## src/rtl/acq_sequencer_if.sv

```systemverilog
// Control/status bundle between the acquisition sequencer and the ADC, AGC and FIFO blocks.
// master is the sequencer's view; slave is the surrounding logic's view.
interface acq_sequencer_if;
    logic        start;
    logic        stop;
    logic        agc_req;
    logic [11:0] agc_req_data;
    logic [1:0]  adc_mbusy;
    logic        fifo_full;
    logic        adc_ldctrl;
    logic [9:0]  adc_ctrlword;
    logic        adc_enable;
    logic        agc_load;
    logic [11:0] agc_data;
    logic        running;
    logic        overflow;
    logic [2:0]  state;

    modport master (
        input  start, stop, agc_req, agc_req_data, adc_mbusy, fifo_full,
        output adc_ldctrl, adc_ctrlword, adc_enable, agc_load, agc_data, running, overflow, state
    );

    modport slave (
        output start, stop, agc_req, agc_req_data, adc_mbusy, fifo_full,
        input  adc_ldctrl, adc_ctrlword, adc_enable, agc_load, agc_data, running, overflow, state
    );
endinterface

```

## src/rtl/acq_sequencer.sv

```systemverilog
// Acquisition sequencer: configures both ADC channels, loads the initial AGC code, runs
// acquisition, rate-limits run-time AGC updates and stops on FIFO overflow.
module acq_sequencer #(
    parameter int unsigned CFG_DELAY    = 100,
    parameter int unsigned SETTLE_DELAY = 900,
    parameter logic [9:0]  CTRLWORD     = 10'b0000100100,
    parameter logic [11:0] AGC_INIT     = 12'h333,
    parameter int unsigned AGC_HOLDOFF  = 40,
    parameter bit          AUTO_START   = 1'b1,
    parameter bit          AUTO_RESTART = 1'b0
) (
    input logic              clk,
    input logic              arstn,
    acq_sequencer_if.master  bus
);

    localparam logic [2:0] StIdle    = 3'd0;
    localparam logic [2:0] StCfgWait = 3'd1;
    localparam logic [2:0] StLdWait  = 3'd2;
    localparam logic [2:0] StRun     = 3'd3;

    logic [2:0]  state_q, state_d;
    logic [31:0] cnt_q, cnt_d;
    logic [31:0] hold_q, hold_d;
    logic        auto_q, auto_d;
    logic        ldctrl_q, ldctrl_d;
    logic        enable_q, enable_d;
    logic        load_q, load_d;
    logic [11:0] data_q, data_d;
    logic        running_q, running_d;
    logic        overflow_q, overflow_d;
    logic        pend_q, pend_d;
    logic [11:0] pend_val_q, pend_val_d;

    always_comb begin
        state_d    = state_q;
        cnt_d      = (&cnt_q) ? cnt_q : cnt_q + 32'd1;
        hold_d     = (hold_q != 32'd0) ? hold_q - 32'd1 : 32'd0;
        auto_d     = 1'b0;
        ldctrl_d   = 1'b0;
        load_d     = 1'b0;
        enable_d   = enable_q;
        data_d     = data_q;
        running_d  = running_q;
        overflow_d = overflow_q;
        pend_d     = pend_q;
        pend_val_d = pend_val_q;

        unique case (state_q)
            StIdle: begin
                if (!bus.stop && (bus.start || auto_q)) begin
                    state_d    = StCfgWait;
                    cnt_d      = '0;
                    overflow_d = 1'b0;
                    data_d     = AGC_INIT;
                end
            end
            StCfgWait: begin
                if (bus.stop) begin
                    state_d = StIdle;
                    cnt_d   = '0;
                end else if (cnt_q == CFG_DELAY - 1) begin
                    ldctrl_d = 1'b1;
                    state_d  = StLdWait;
                    cnt_d    = '0;
                end
            end
            StLdWait: begin
                if (bus.stop) begin
                    state_d = StIdle;
                    cnt_d   = '0;
                end else if (cnt_q >= SETTLE_DELAY - 1 && bus.adc_mbusy == 2'b00) begin
                    load_d    = 1'b1;
                    enable_d  = 1'b1;
                    running_d = 1'b1;
                    hold_d    = AGC_HOLDOFF - 1;
                    state_d   = StRun;
                    cnt_d     = '0;
                end
            end
            StRun: begin
                if (bus.stop || bus.fifo_full) begin
                    enable_d  = 1'b0;
                    running_d = 1'b0;
                    pend_d    = 1'b0;
                    cnt_d     = '0;
                    state_d   = StIdle;
                    if (!bus.stop) begin
                        overflow_d = 1'b1;
                        if (AUTO_RESTART) begin
                            state_d = StCfgWait;
                            data_d  = AGC_INIT;
                        end
                    end
                end else begin
                    // Service the older pending code first; a same-cycle request becomes pending.
                    if (pend_q && hold_q == 32'd0) begin
                        load_d = 1'b1;
                        data_d = pend_val_q;
                        pend_d = 1'b0;
                        hold_d = AGC_HOLDOFF - 1;
                    end
                    if (bus.agc_req) begin
                        pend_d     = 1'b1;
                        pend_val_d = bus.agc_req_data;
                    end
                end
            end
            default: begin
                state_d = StIdle;
                cnt_d   = '0;
            end
        endcase
    end

    always_ff @(posedge clk or negedge arstn) begin
        if (!arstn) begin
            state_q    <= StIdle;
            cnt_q      <= '0;
            hold_q     <= '0;
            auto_q     <= AUTO_START;
            ldctrl_q   <= 1'b0;
            enable_q   <= 1'b0;
            load_q     <= 1'b0;
            data_q     <= AGC_INIT;
            running_q  <= 1'b0;
            overflow_q <= 1'b0;
            pend_q     <= 1'b0;
            pend_val_q <= '0;
        end else begin
            state_q    <= state_d;
            cnt_q      <= cnt_d;
            hold_q     <= hold_d;
            auto_q     <= auto_d;
            ldctrl_q   <= ldctrl_d;
            enable_q   <= enable_d;
            load_q     <= load_d;
            data_q     <= data_d;
            running_q  <= running_d;
            overflow_q <= overflow_d;
            pend_q     <= pend_d;
            pend_val_q <= pend_val_d;
        end
    end

    assign bus.adc_ldctrl   = ldctrl_q;
    assign bus.adc_ctrlword = CTRLWORD;
    assign bus.adc_enable   = enable_q;
    assign bus.agc_load     = load_q;
    assign bus.agc_data     = data_q;
    assign bus.running      = running_q;
    assign bus.overflow     = overflow_q;
    assign bus.state        = state_q;

endmodule

```

## src/flat_wrapper.sv

```systemverilog
// flat-port wrapper written by rule: the top's interface ports become plain ports
module acq_sequencer_flat 
#(
    parameter int unsigned CFG_DELAY    = 100,
    parameter int unsigned SETTLE_DELAY = 900,
    parameter logic [9:0]  CTRLWORD     = 10'b0000100100,
    parameter logic [11:0] AGC_INIT     = 12'h333,
    parameter int unsigned AGC_HOLDOFF  = 40,
    parameter bit          AUTO_START   = 1'b1,
    parameter bit          AUTO_RESTART = 1'b0
)
  (clk, arstn, bus_start, bus_stop, bus_agc_req, bus_agc_req_data, bus_adc_mbusy, bus_fifo_full, bus_adc_ldctrl, bus_adc_ctrlword, bus_adc_enable, bus_agc_load, bus_agc_data, bus_running, bus_overflow, bus_state);
  acq_sequencer_if bus_i ();
  input logic clk;
  input logic arstn;
  input wire logic [$bits(bus_i.start)-1:0] bus_start;
  input wire logic [$bits(bus_i.stop)-1:0] bus_stop;
  input wire logic [$bits(bus_i.agc_req)-1:0] bus_agc_req;
  input wire logic [$bits(bus_i.agc_req_data)-1:0] bus_agc_req_data;
  input wire logic [$bits(bus_i.adc_mbusy)-1:0] bus_adc_mbusy;
  input wire logic [$bits(bus_i.fifo_full)-1:0] bus_fifo_full;
  output wire logic [$bits(bus_i.adc_ldctrl)-1:0] bus_adc_ldctrl;
  output wire logic [$bits(bus_i.adc_ctrlword)-1:0] bus_adc_ctrlword;
  output wire logic [$bits(bus_i.adc_enable)-1:0] bus_adc_enable;
  output wire logic [$bits(bus_i.agc_load)-1:0] bus_agc_load;
  output wire logic [$bits(bus_i.agc_data)-1:0] bus_agc_data;
  output wire logic [$bits(bus_i.running)-1:0] bus_running;
  output wire logic [$bits(bus_i.overflow)-1:0] bus_overflow;
  output wire logic [$bits(bus_i.state)-1:0] bus_state;
  assign bus_i.start = bus_start;
  assign bus_i.stop = bus_stop;
  assign bus_i.agc_req = bus_agc_req;
  assign bus_i.agc_req_data = bus_agc_req_data;
  assign bus_i.adc_mbusy = bus_adc_mbusy;
  assign bus_i.fifo_full = bus_fifo_full;
  assign bus_adc_ldctrl = bus_i.adc_ldctrl;
  assign bus_adc_ctrlword = bus_i.adc_ctrlword;
  assign bus_adc_enable = bus_i.adc_enable;
  assign bus_agc_load = bus_i.agc_load;
  assign bus_agc_data = bus_i.agc_data;
  assign bus_running = bus_i.running;
  assign bus_overflow = bus_i.overflow;
  assign bus_state = bus_i.state;
  acq_sequencer #(.CFG_DELAY(CFG_DELAY), .SETTLE_DELAY(SETTLE_DELAY), .CTRLWORD(CTRLWORD), .AGC_INIT(AGC_INIT), .AGC_HOLDOFF(AGC_HOLDOFF), .AUTO_START(AUTO_START), .AUTO_RESTART(AUTO_RESTART)) u_core (.clk(clk), .arstn(arstn), .bus(bus_i));
endmodule
```

## config.mk

```make
export PLATFORM = ihp-sg13g2
export DESIGN_NAME = acq_sequencer_flat
export DESIGN_NICKNAME = d
export VERILOG_FILES = /design/src/rtl/acq_sequencer_if.sv /design/src/rtl/acq_sequencer.sv /design/src/flat_wrapper.sv
export SDC_FILE = /design/constraint.sdc
export NUM_CORES = 1
export LEC_CHECK = 0
export BUFFER_PORTS_ARGS = -buffer_cell sg13g2_buf_4
export CORE_MARGIN = 20
export CORE_UTILIZATION = 53
export CTS_CLUSTER_DIAMETER = 30
export DETAILED_ROUTE_END_ITERATION = 6
export PLACE_DENSITY = 0.79
export SETUP_SLACK_MARGIN = 0.2
export SYNTH_ARGS = -nofsm -noshare
export SYNTH_HDL_FRONTEND = slang
export SYNTH_SLANG_ARGS = --single-unit
```

## constraint.sdc

```tcl
create_clock -name clk -period 1.45 [get_ports clk]
set_input_delay 0.0725 -clock clk [delete_from_list [all_inputs] [get_ports clk]]
set_output_delay 0.0725 -clock clk [all_outputs]
set_load 0.01 [all_outputs]
```

---- Word-level counts from Yosys, hierarchy flattened ----
Index checks and enable logic that the tools add are counted.
operators by class
  order comparisons ....................... 1
  reductions and logical operators ........ 20
  muxes and demuxes ....................... 44
  $add $sub $neg .......................... 2
  equal/unequal tests ..................... 13
  bitwise gates (word level) .............. 1
operator list
  cell                                                                                    number
  32-bit two-way mux                                                                      12
  32-bit case mux with 4 select lines                                                     1
  32-bit case mux with 2 select lines                                                     1
  12-bit two-way mux                                                                      3
  32-bit by 1-bit adder with 32-bit output (second input constant)                        1
  32-bit by 7-bit == test with 1-bit output (second input constant)                       1
  32-bit by 10-bit greater-or-equal comparator with 1-bit output (second input constant)  1
  32-bit zero test                                                                        1
  32-bit AND reduction                                                                    1
  32-bit nonzero test                                                                     1
  32-bit by 1-bit subtractor with 32-bit output (second input constant)                   1
  12-bit case mux with 2 select lines                                                     1
  3-bit two-way mux                                                                       6
  1-bit two-way mux                                                                       16
  4-bit AND reduction                                                                     4
  3-bit case mux with 4 select lines                                                      1
  2-bit by 1-bit != test with 1-bit output (second input constant)                        4
  3-bit by 2-bit == test with 1-bit output (second input constant)                        2
  2-bit != test (second input constant)                                                   3
  3-bit by 2-bit != test with 1-bit output (second input constant)                        2
  1-bit case mux with 2 select lines                                                      3
  2-bit nonzero test                                                                      2
  3-bit by 1-bit == test with 1-bit output (second input constant)                        1
  1-bit logical AND                                                                       3
  other kinds (8)                                                                         9
word-level totals
  output and inout port bits .............. 30
  register bits after elaboration ......... 97

---- Longest topological paths before layout ----
Gate-level depths: netlist (run 1).
  depth after elaboration ................. 5
  mapped depth ............................ 10
  mapped depth without buffers ............ 6

---- Least setup slack after synthesis (run 1) ----
OpenSTA, ideal clock, no wires.
  path type ............................... reg-to-reg
  start ................................... register u_core.cnt_q[2]
  end ..................................... register u_core.cnt_q[10]
  period minus slack after synthesis ...... 1.539 ns
  arrival ................................. 1.410 ns
  path slack .............................. -0.089 ns
  library setup time ...................... 0.128 ns
  stages on the path, launching flop included .. 11
  cell sequence ........................... dfrbpq_1 -> and4_1 -> buf_8 -> nand4_1 -> buf_4 -> nor4_2 -> and2_1 -> nand4_1 -> buf_4 -> buf_16 -> a21oi_2
between the ends
  cells in the longest elaborated chain, start to end .. 5
  elaborated cells on any way between the ends .. 13
  those cells by class .................... add/sub: 1; order compare: 1; eq/ne: 1; mux: 8; reduce/logical: 2
RTL lines
  what                                                                    line                                      text
  start, declared                                                         acq_sequencer.sv:23                       logic [31:0] cnt_q, cnt_d;
  start signal, assigned                                                  acq_sequencer.sv:132                      cnt_q <= cnt_d;
  32-bit by 1-bit adder with 32-bit output, or another cell as far along  acq_sequencer.sv:37                       cnt_d = (&cnt_q) ? cnt_q : cnt_q + 32'd1;
  32-bit two-way mux / 1-bit logical AND (equally long branches)          acq_sequencer.sv:37, acq_sequencer.sv:72
  32-bit two-way mux, on equally long branches                            acq_sequencer.sv:72, acq_sequencer.sv:62
  32-bit two-way mux, on equally long branches                            acq_sequencer.sv:69, acq_sequencer.sv:59
  32-bit case mux with 4 select lines (*)                                 acq_sequencer.sv:49                       unique case (state_q)
  net u_core.cnt_d[10]                                                    acq_sequencer.sv:23
The timed path passes the listed nets; every way through them passes the cells marked *.
A chain may end at the register's enable or synchronous reset.

---- Final worst setup path (run 1) ----
  start ................................... register u_core.cnt_q[3]
  end ..................................... register u_core.cnt_q[16]
The elaborated chain is that of the path after synthesis.

==> out/qor.csv, run 1 <==
stage,metric,value,unit
route,vias per std cell,6.21,
global_route,total grt overflow,0,
synthesis,synth unique cells,35,
route,DRC errors left,0,
finish,fillers,637,
synthesis,Most used DFF post-synth,dfrbpq_1,
sta,worst slew pin tran,357,ps
synthesis,register area share after synthesis,53.7,%
synthesis,Syn Area/Cell,18.4,um2
finish,Non-Filler Instances,672,
placed_design,Buffers on Ports,38,
pwr,pwr/cell area,611,nW/um2
route,Metal2 wire length,9600,um
critical_path,R2R setup slack,0.8,ps
synthesis,Cells after Synth,477,
sta,final setup fails,0,
sta,setup slack after layout,0.796,ps
clock_tree,TritonCTS clock tree,built,
critical_path,Worst setup SP type,register,
pwr,"IR drop worst, VDD",8.98,mV
route,DR pass1 iterations,4,
outcome,failing checks,fanout limit,
sta,Slew headroom,85.8,%
critical_path,Critical R2R Launch,u_core.cnt_q[3]$_DFF_PN0_,
critical_path,critical path arrival,1670,ps
outcome,status,finished with violations,
placed_design,pre-CTS WS,-10.6,ps
global_route,GRT Total Usage,8.03,%
placed_design,placed cells,561,
finish,ant diodes,0,
global_route,initial antenna violation count,0,
floorplanning,Ports,50,
sta,Max Clk Rate,690,MHz
clock_tree,CTS root buf,buf_4,
finish,"commonest non-fill, non-tap cells in the layout","114 x buf_1, 74 x dfrbpq_1, 44 x buf_4",
critical_path,R2R Path End,u_core.cnt_q[16]$_DFF_PN0_,
finish,"most common cell after layout, fill and taps aside",buf_1,
route,DR vias,4173,
route,Detailed Route Iter0 Violations,260,
floorplanning,core footprint,16000,um2
floorplanning,die height,169,um
route,Total Wirelength,17400,um
critical_path,Crit. End Element,register,
finish,NumNets Final,679,
route,Routed Metal3 length,6850,um
global_route,largest net degree at the start of global routing,17,
clock_tree,clk buf depth,2,
min_path,HP Class,input pin to asynchronous set/reset pin,
critical_path,worst r2r path cells,9,
global_route,number of global-route vias before repair,4104,
clock_tree,worst skew pair latency,340,ps
pwr,Leakage,377,nW
critical_path,Worst Path Max Fanout,6,
clock_tree,CTS clock-pin slew for the worst setup and hold paths,40,ps
floorplanning,# Taps,0,
sta,fin. max-slew vios,0,
synthesis,Mapped Area,8760,um2
critical_path,CP required,1670,ps
synthesis,Syn. warnings,1,
placed_design,HPWL reported at the end of detailed placement,10900,um
clock_tree,Num CTS Buffers,17,
sta,max-fanout violation count,1,
finish,Area Growth Syn to Fin,32.2,%
floorplanning,die span in x,169,um
floorplanning,initial core utilization,54.8,%
clock_tree,Clock Sinks,96,
flow_run,max_cap viols,0,
finish,layout cell share with drive strength beyond 1,32.7,%
sta,final period utilization,99.9,%
sta,min Tclk post-route,1450,ps
clock_tree,Max H-tree Level,4,
floorplanning,overall die area,28400,um2
route,"antenna viol nets, final",0,
finish,Final Util,72.4,%
floorplanning,Placement Rows,33,
sta,worst clock skew,6.33,ps
global_route,global-route wire length before repair,26500,um
route,Metal4 Routed Length,934,um
synthesis,number of synthesized register bits,96,
placed_design,routability cong.,0.509,
route,DR WL/cell,25.9,um
sta,Fin. Hold Viols,0,
sta,RSZ-0062 raised after global routing,yes,
critical_path,critical path type,register to register,
-- sequential cells by signal, indices dropped and copies added, names as in the netlist --
name	flops
u_core.auto_q	1
u_core.bus.adc_enable	1
u_core.bus.adc_ldctrl	1
u_core.bus.agc_data	12
u_core.bus.agc_load	1
u_core.bus.overflow	1
u_core.bus.state	2
u_core.cnt_q	32
u_core.hold_q	32
u_core.pend_q	1
u_core.pend_val_q	12
-- synth_stat cells, types with 11 or more instances --
master	number	area, um2
a21oi_1	28	254
a21oi_2	20	290
and2_1	11	99.8
buf_1	30	218
dfrbpq_1	96	4700
inv_1	14	76.2
mux2_1	15	272
nand2_1	26	189
nand2b_1	14	127
nand3_1	24	218
nor2_1	29	210
nor3_1	16	145
nor4_1	15	163
o21ai_1	29	263
xnor2_1	21	305
xor2_1	16	232
-- logic make-up after synthesis --
logic type | count (synthesis) | synth area share (%)
flip-flops | 96 | 53.7
XOR/XNOR | 37 | 6.13
other | 2 | 0.166
buffers and inverters | 63 | 7.46
AO/OA/AOI/OAI | 82 | 9.94
AND/OR/NAND/NOR | 182 | 19.5
multiplexers | 15 | 3.11
-- critical path, cell delays in order (launching register included) --
cell,delay (ps)
dfrbpq_1,210
and4_1,170
nand4_1,110
buf_2,110
nor4_2,110
and2_1,140
nand4_1,160
buf_2,150
buf_4,110
a21oi_2,60
-- repair_timing --
item,CTS,global route
hold endpoints to repair,15,0
gates resized for setup,71,43
hold buffers,14,0
pin swaps,38,30
cloned,0,0
setup buffers,47,18
setup endpoints to repair,87,86
-- stage by stage --
| stage | power [mW] | hold slack [ps] | cell area [um2] | setup TNS [ps] |
|---|---|---|---|---|
| floorplan | 4.83 | 170 | 9150 | 0 |
| global placement | 5.13 | 226 | 9750 | 0 |
| detailed placement | 5.18 | 229 | 9750 | -10.6 |
| CTS | 6.96 | 39.1 | 11200 | 0 |
| global route | 7.31 | 65.2 | 11600 | -906 |
| finish | 7.07 | 91.6 | 11600 | 0 |
-- per-layer routing --
layer,part of all wire (%),vias up,GRT usage (%)
Metal1,-,2067,-
Metal2,55,1957,22.2
Metal5,0,-,0
Metal3,39,149,11.1
Metal4,5.4,0,0.210
-- final cells by class --
class	instances	area, um2	share of cell area (%)
Multi-Input combinational cell	316	3780	32.6
Clock buffer	32	501	4.32
Tie cell	12	87.1	0.752
Sequential cell	96	4740	41.0
Inverter	14	76.2	0.658
Timing Repair Buffer	202	2400	20.7
-- power by group --
group,total [mW],switching [mW],internal [mW]
registers,4.28,0.208,4.07
clock network,1.63,0.683,0.949
logic,1.16,0.569,0.595
total,7.07,1.46,5.61
-- how the worst max path moves through the flow --
stage / slack [ps] / from / endpoint
3_5_place_dp: -10 / u_core.hold_q[1]$_DFF_PN0_ / u_core.hold_q[26]$_DFF_PN0_
2_1_floorplan: 3 / u_core.cnt_q[0]$_DFF_PN0_ / u_core.cnt_q[6]$_DFF_PN0_
3_3_place_gp: 30 / u_core.cnt_q[11]$_DFF_PN0_ / u_core.cnt_q[19]$_DFF_PN0_
6_report: 0.8 / u_core.cnt_q[3]$_DFF_PN0_ / u_core.cnt_q[16]$_DFF_PN0_
4_1_cts: 50 / u_core.cnt_q[6]$_DFF_PN0_ / u_core.cnt_q[18]$_DFF_PN0_
5_1_grt: -50 / u_core.hold_q[5]$_DFF_PN0_ / u_core.bus.agc_data[0]$_DFFE_PN1P_
No activity file was read; power rests on OpenSTA's default activity.
==> inputs of run 2 (changes only) <==
Settings changed: CORE_ASPECT_RATIO set to 0.75, CORE_MARGIN 20 to 24.
==> out/qor.csv, run 2 (same netlist as run 1, synthesis figures left out) <==
stage,metric,value,unit
clock_tree,Max H-tree Level,4,
critical_path,critical path type,register to register,
placed_design,Buffers on Ports,38,
route,DR vias,4111,
global_route,initial antenna violation count,0,
placed_design,HPWL reported at the end of detailed placement,10900,um
sta,setup slack after layout,-93.9,ps
global_route,largest net degree at the start of global routing,17,
sta,Slew headroom,87.7,%
flow_run,max_cap viols,0,
global_route,total grt overflow,0,
clock_tree,worst skew pair latency,300,ps
critical_path,critical path arrival,1710,ps
clock_tree,CTS clock-pin slew for the worst setup and hold paths,30,ps
placed_design,pre-CTS WS,-26.1,ps
sta,RSZ-0062 raised after global routing,yes,
clock_tree,clk buf depth,2,
critical_path,CP cell instances,"nor4_2, nand4_1, or4_1, o21ai_1, buf_2, and2_2, o21ai_1",
placed_design,placed cells,552,
critical_path,Crit. End Element,register,
finish,ant diodes,0,
outcome,status,finished with violations,
critical_path,Worst path slowest cell,or4_1,
finish,Area Growth Syn to Fin,35.5,%
pwr,Leakage,358,nW
clock_tree,TritonCTS clock tree,built,
route,DR pass1 iterations,4,
route,"antenna viol nets, final",0,
clock_tree,CTS root buf,buf_8,
critical_path,Worst Path Max Fanout,5,
placed_design,placed inst area,9670,um2
critical_path,Worst setup SP type,register,
sta,hold slack,136,ps
sta,worst slew pin tran,309,ps
sta,final setup fails,66,
sta,fin. max-slew vios,0,
critical_path,CP required,1620,ps
clock_tree,Clock Sinks,96,
floorplanning,core footprint,15700,um2
route,Detailed Route Iter0 Violations,402,
critical_path,most used cell along the critical path,o21ai_1,
pwr,total power,8.17,mW
finish,Non-Filler Instances,649,
floorplanning,die span in x,196,um
sta,Fin. Hold Viols,0,
route,Total Wirelength,18800,um
route,Routed Metal3 length,7640,um
finish,final instance area,11900,um2
floorplanning,Placement Rows,28,
floorplanning,# Taps,0,
outcome,failing checks,"fanout limit, setup timing",
finish,layout cell share with drive strength beyond 1,31.7,%
pwr,"IR drop worst, VDD",7.70,mV
floorplanning,overall die area,31300,um2
global_route,number of global-route vias before repair,4037,
finish,"most common cell after layout, fill and taps aside",buf_1,
finish,"commonest non-fill, non-tap cells in the layout","101 x buf_1, 74 x dfrbpq_1, 44 x buf_4",
route,top layer in use,Metal5,
route,Metal2 wire length,10000,um
sta,min Tclk post-route,1540,ps
floorplanning,Ports,50,
sta,setup_tns,-3960,ps
min_path,HP Class,input pin to register,
route,vias per std cell,6.33,
clock_tree,Num CTS Buffers,17,
finish,Final Util,75.6,%
finish,NumNets Final,656,
sta,Max Clk Rate,648,MHz
floorplanning,initial core utilization,55.8,%
floorplanning,die height,159,um
sta,worst clock skew,6.25,ps
critical_path,"slowest stage delay, CP",270,ps
sta,max-fanout violation count,1,
pwr,pwr/cell area,689,nW/um2
finish,biggest regs,"u_core.cnt_q: 32 flops, u_core.hold_q: 32 flops",
route,DR WL/cell,29.0,um
route,DRC errors left,0,
placed_design,routability cong.,0.548,
route,Metal4 Routed Length,1100,um
global_route,GRT Total Usage,7.24,%
global_route,global-route wire length before repair,26600,um
sta,final period utilization,106,%
==> run 2: timing repair <==
| action | in CTS | in global routing |
|---|---|---|
| pin swaps | 39 | 24 |
| setup buffers | 29 | 21 |
| gates resized for setup | 75 | 31 |
| hold buffers | 15 | 0 |
| endpoints found under the hold margin | 15 | 0 |
| setup endpoints to repair | 87 | 90 |
==> run 2: layer usage <==
metal / vias to the layer above / track usage [%]
Metal1: 2024 / -
Metal2: 1924 / 18.4
Metal3: 161 / 11.2
Metal4: 2 / 0.209
Metal5: - / 0
==> run 2: critical path: cells and delay by family, from the launching register on <==
| kind | cells | cell delay [ps] |
|---|---|---|
| AND/OR/NAND/NOR | 4 | 770 |
| AO/OA/AOI/OAI | 2 | 280 |
| flip-flops | 1 | 190 |
| buffers and inverters | 1 | 170 |
==> run 2: worst paths after layout <==
| path | start | end | slack (ps) | cells past startpoint |
|---|---|---|---|---|
| worst max-delay path | u_core.cnt_q[17]$_DFF_PN0_ | u_core.hold_q[0]$_DFF_PN0_ | -90 | 7 |
| worst min-delay path | bus_agc_req | u_core.pend_val_q[1]$_DFFE_PN0P_ | 140 | 3 |
| worst max register to register | u_core.cnt_q[17]$_DFF_PN0_ | u_core.hold_q[0]$_DFF_PN0_ | -90 | 7 |
| worst min register to register | u_core.bus.agc_data[0]$_DFFE_PN1P_ | u_core.bus.agc_data[0]$_DFFE_PN1P_ | 300 | 2 |
| max in group asynchronous | arstn | u_core.bus.agc_data[8]$_DFFE_PN1P_ | 520 | 4 |
| min in group asynchronous | arstn | u_core.hold_q[4]$_DFF_PN0_ | 360 | 2 |
==> run 2: cell type report <==
type / count / area (um2)
tie: 12 / 87.1
fill: 576 / 3830
sequential: 96 / 4740
timing repair buffer: 179 / 2350
clock buffer: 32 / 858
multi-input combinational: 316 / 3750
inverter: 14 / 78.0
==> run 2: power breakdown <==
part	switching, mW	internal [mW]
registers	0.205	4.07
logic	0.612	0.688
clock network	0.828	1.77
==> inputs of run 3 (changes only) <==
Settings changed: CORE_UTILIZATION 53 to 59, PLACE_DENSITY 0.79 to 0.83, REMOVE_ABC_BUFFERS set to 1.
Clock period 1.45 ns to 1.6 ns, I/O delays scaled along.
==> out/qor.csv, run 3 (same netlist as run 1, synthesis figures left out) <==
stage,metric,value,unit
critical_path,worst r2r path cells,8,
critical_path,Worst path slowest cell,or4_1,
critical_path,R2R Path End,u_core.cnt_q[9]$_DFF_PN0_,
min_path,Hold Startpoint,bus_agc_req,
route,DRC errors left,0,
pwr,pwr/cell area,625,nW/um2
floorplanning,Ports,50,
finish,ant diodes,0,
critical_path,CP required,1760,ps
min_path,worst hold path endpoint,u_core.pend_q$_DFFE_PN0P_,
global_route,largest net degree at the start of global routing,17,
finish,"most common cell after layout, fill and taps aside",dfrbpq_1,
critical_path,Worst Path Max Fanout,7,
floorplanning,core footprint,14400,um2
route,DR WL/cell,28.4,um
pwr,"IR drop worst, VDD",7.22,mV
finish,"commonest non-fill, non-tap cells in the layout","72 x dfrbpq_1, 71 x buf_1, 42 x buf_4",
critical_path,critical path arrival,1640,ps
route,Detailed Route Iter0 Violations,320,
finish,NumNets Final,639,
outcome,failing checks,fanout limit,
finish,biggest regs,"u_core.cnt_q: 32 flops, u_core.hold_q: 32 flops",
pwr,Switching Fraction,19.3,%
floorplanning,Placement Rows,27,
sta,worst slew pin tran,265,ps
finish,layout cell share with drive strength beyond 1,31.4,%
pwr,total power,7.14,mW
clock_tree,Max H-tree Level,4,
route,DR pass1 iterations,4,
floorplanning,die height,154,um
clock_tree,Clock Sinks,96,
floorplanning,overall die area,29000,um2
critical_path,CP cell instances,"nor4_2, nand4_1, or4_1, o21ai_1, a21oi_2, buf_2, buf_8, a21oi_2",
sta,Max Clk Rate,675,MHz
outcome,status,finished with violations,
route,Metal2 wire length,9340,um
route,Total Wirelength,17500,um
sta,min Tclk post-route,1480,ps
min_path,HP Class,input pin to register,
critical_path,cell family with the largest share of critical-path delay,simple AND/OR/NAND/NOR gates,
sta,Fin. Hold Viols,0,
floorplanning,initial core utilization,61.0,%
critical_path,"slowest stage delay, CP",250,ps
route,vias per std cell,6.56,
pwr,logic gate share of total power,15.2,%
flow_run,max_cap viols,0,
global_route,initial antenna violation count,0,
placed_design,HPWL reported at the end of detailed placement,11200,um
clock_tree,TritonCTS clock tree,built,
critical_path,most used cell along the critical path,a21oi_2,
critical_path,Setup crit start,u_core.cnt_q[28]$_DFF_PN0_,
global_route,GRT Total Usage,7.65,%
clock_tree,CTS clock-pin slew for the worst setup and hold paths,30,ps
clock_tree,clk buf depth,2,
critical_path,R2R setup slack,120,ps
floorplanning,# Taps,0,
floorplanning,die span in x,189,um
global_route,total grt overflow,0,
global_route,number of global-route vias before repair,3956,
critical_path,critical path type,register to register,
clock_tree,Num CTS Buffers,17,
pwr,Internal Power,5.76,mW
critical_path,Crit. End Element,register,
pwr,Leakage,304,nW
pwr,net load switching power,1.38,mW
route,DR vias,4049,
critical_path,Critical R2R Launch,u_core.cnt_q[28]$_DFF_PN0_,
clock_tree,worst skew pair latency,300,ps
sta,RSZ-0062 raised after global routing,yes,
route,Routed Metal3 length,7300,um
finish,Area Growth Syn to Fin,30.5,%
placed_design,routability cong.,0.536,
pwr,Flop pwr share,54.3,%
sta,final period utilization,92.6,%
critical_path,Worst Path Buf+Inv,2,
pwr,clock power share,30.5,%
sta,final setup fails,0,
sta,Slew headroom,89.4,%
route,Metal4 Routed Length,854,um
sta,fin. max-slew vios,0,
min_path,Hold Path Depth,4,
critical_path,Worst setup SP type,register,
global_route,global-route wire length before repair,26000,um
placed_design,Buffers on Ports,38,
sta,worst clock skew,15.1,ps
sta,max-fanout violation count,1,
clock_tree,CTS root buf,buf_8,
route,"antenna viol nets, final",0,
finish,Final Util,79.6,%
## run 3: power groups by stage
| stage | logic, mW | registers, mW | clock network (mW) |
|---|---|---|---|
| floorplan | 0.418 | 3.84 | 0 |
| global placement | 0.659 | 3.85 | 0 |
| detailed placement | 0.692 | 3.86 | 0 |
| CTS | 0.901 | 3.84 | 2.20 |
| global route | 1.17 | 3.90 | 2.29 |
| finish | 1.08 | 3.87 | 2.18 |
## run 3: area by class of cell
type / instances / area [um2]
Inverter: 14 / 78.0
Multi-Input combinational cell: 316 / 3690
Tie cell: 12 / 87.1
Sequential cell: 96 / 4750
Timing Repair Buffer: 162 / 2080
Clock buffer: 17 / 749
Fill cell: 454 / 2930
## run 3: metal layers
layer   vias up  GRT usage (%)  share of wire, %
Metal1     1975              -                 -
Metal4        4          0.169               4.9
Metal3      162           11.4                42
Metal5        -              0              0.21
Metal2     1908           20.1                53
## run 3: metrics by stage
stage          TNS, ps  area, um2  cells  hold WS, ps  worst slack (ps)
6_report             0      11400    617          165               118
5_1_grt              0      11400    617          180              29.5
4_1_cts              0      10700    591         1.98               183
3_5_place_dp         0       9330    539          245              47.8
3_3_place_gp         0       9330    539          234               100
2_1_floorplan   -32860       8250    438          133             -1050
## run 3: tightest hold or removal path: cells and delay by family
kind	cells	cell delay, ps
AOI/OAI and AO/OA	1	80
buffers and inverters	1	60
and+or+nand+nor	2	200
## run 3: timing repair
item,CTS,global route
pin swaps,13,41
hold endpoints to repair,14,1
gates resized for setup,45,89
setup buffers,21,25
hold buffers,14,1
endpoints found under the setup margin,73,88
## run 3: how the worst max path moves through the flow
stage | endpoint | slack (ps) | cells after the start
floorplan | u_core.cnt_q[0]$_DFF_PN0_ | -1050 | 6
global placement | u_core.cnt_q[23]$_DFF_PN0_ | 100 | 8
detailed placement | u_core.hold_q[21]$_DFF_PN0_ | 50 | 7
CTS | u_core.cnt_q[21]$_DFF_PN0_ | 180 | 8
global route | u_core.hold_q[6]$_DFF_PN0_ | 30 | 8
finish | u_core.cnt_q[9]$_DFF_PN0_ | 120 | 8
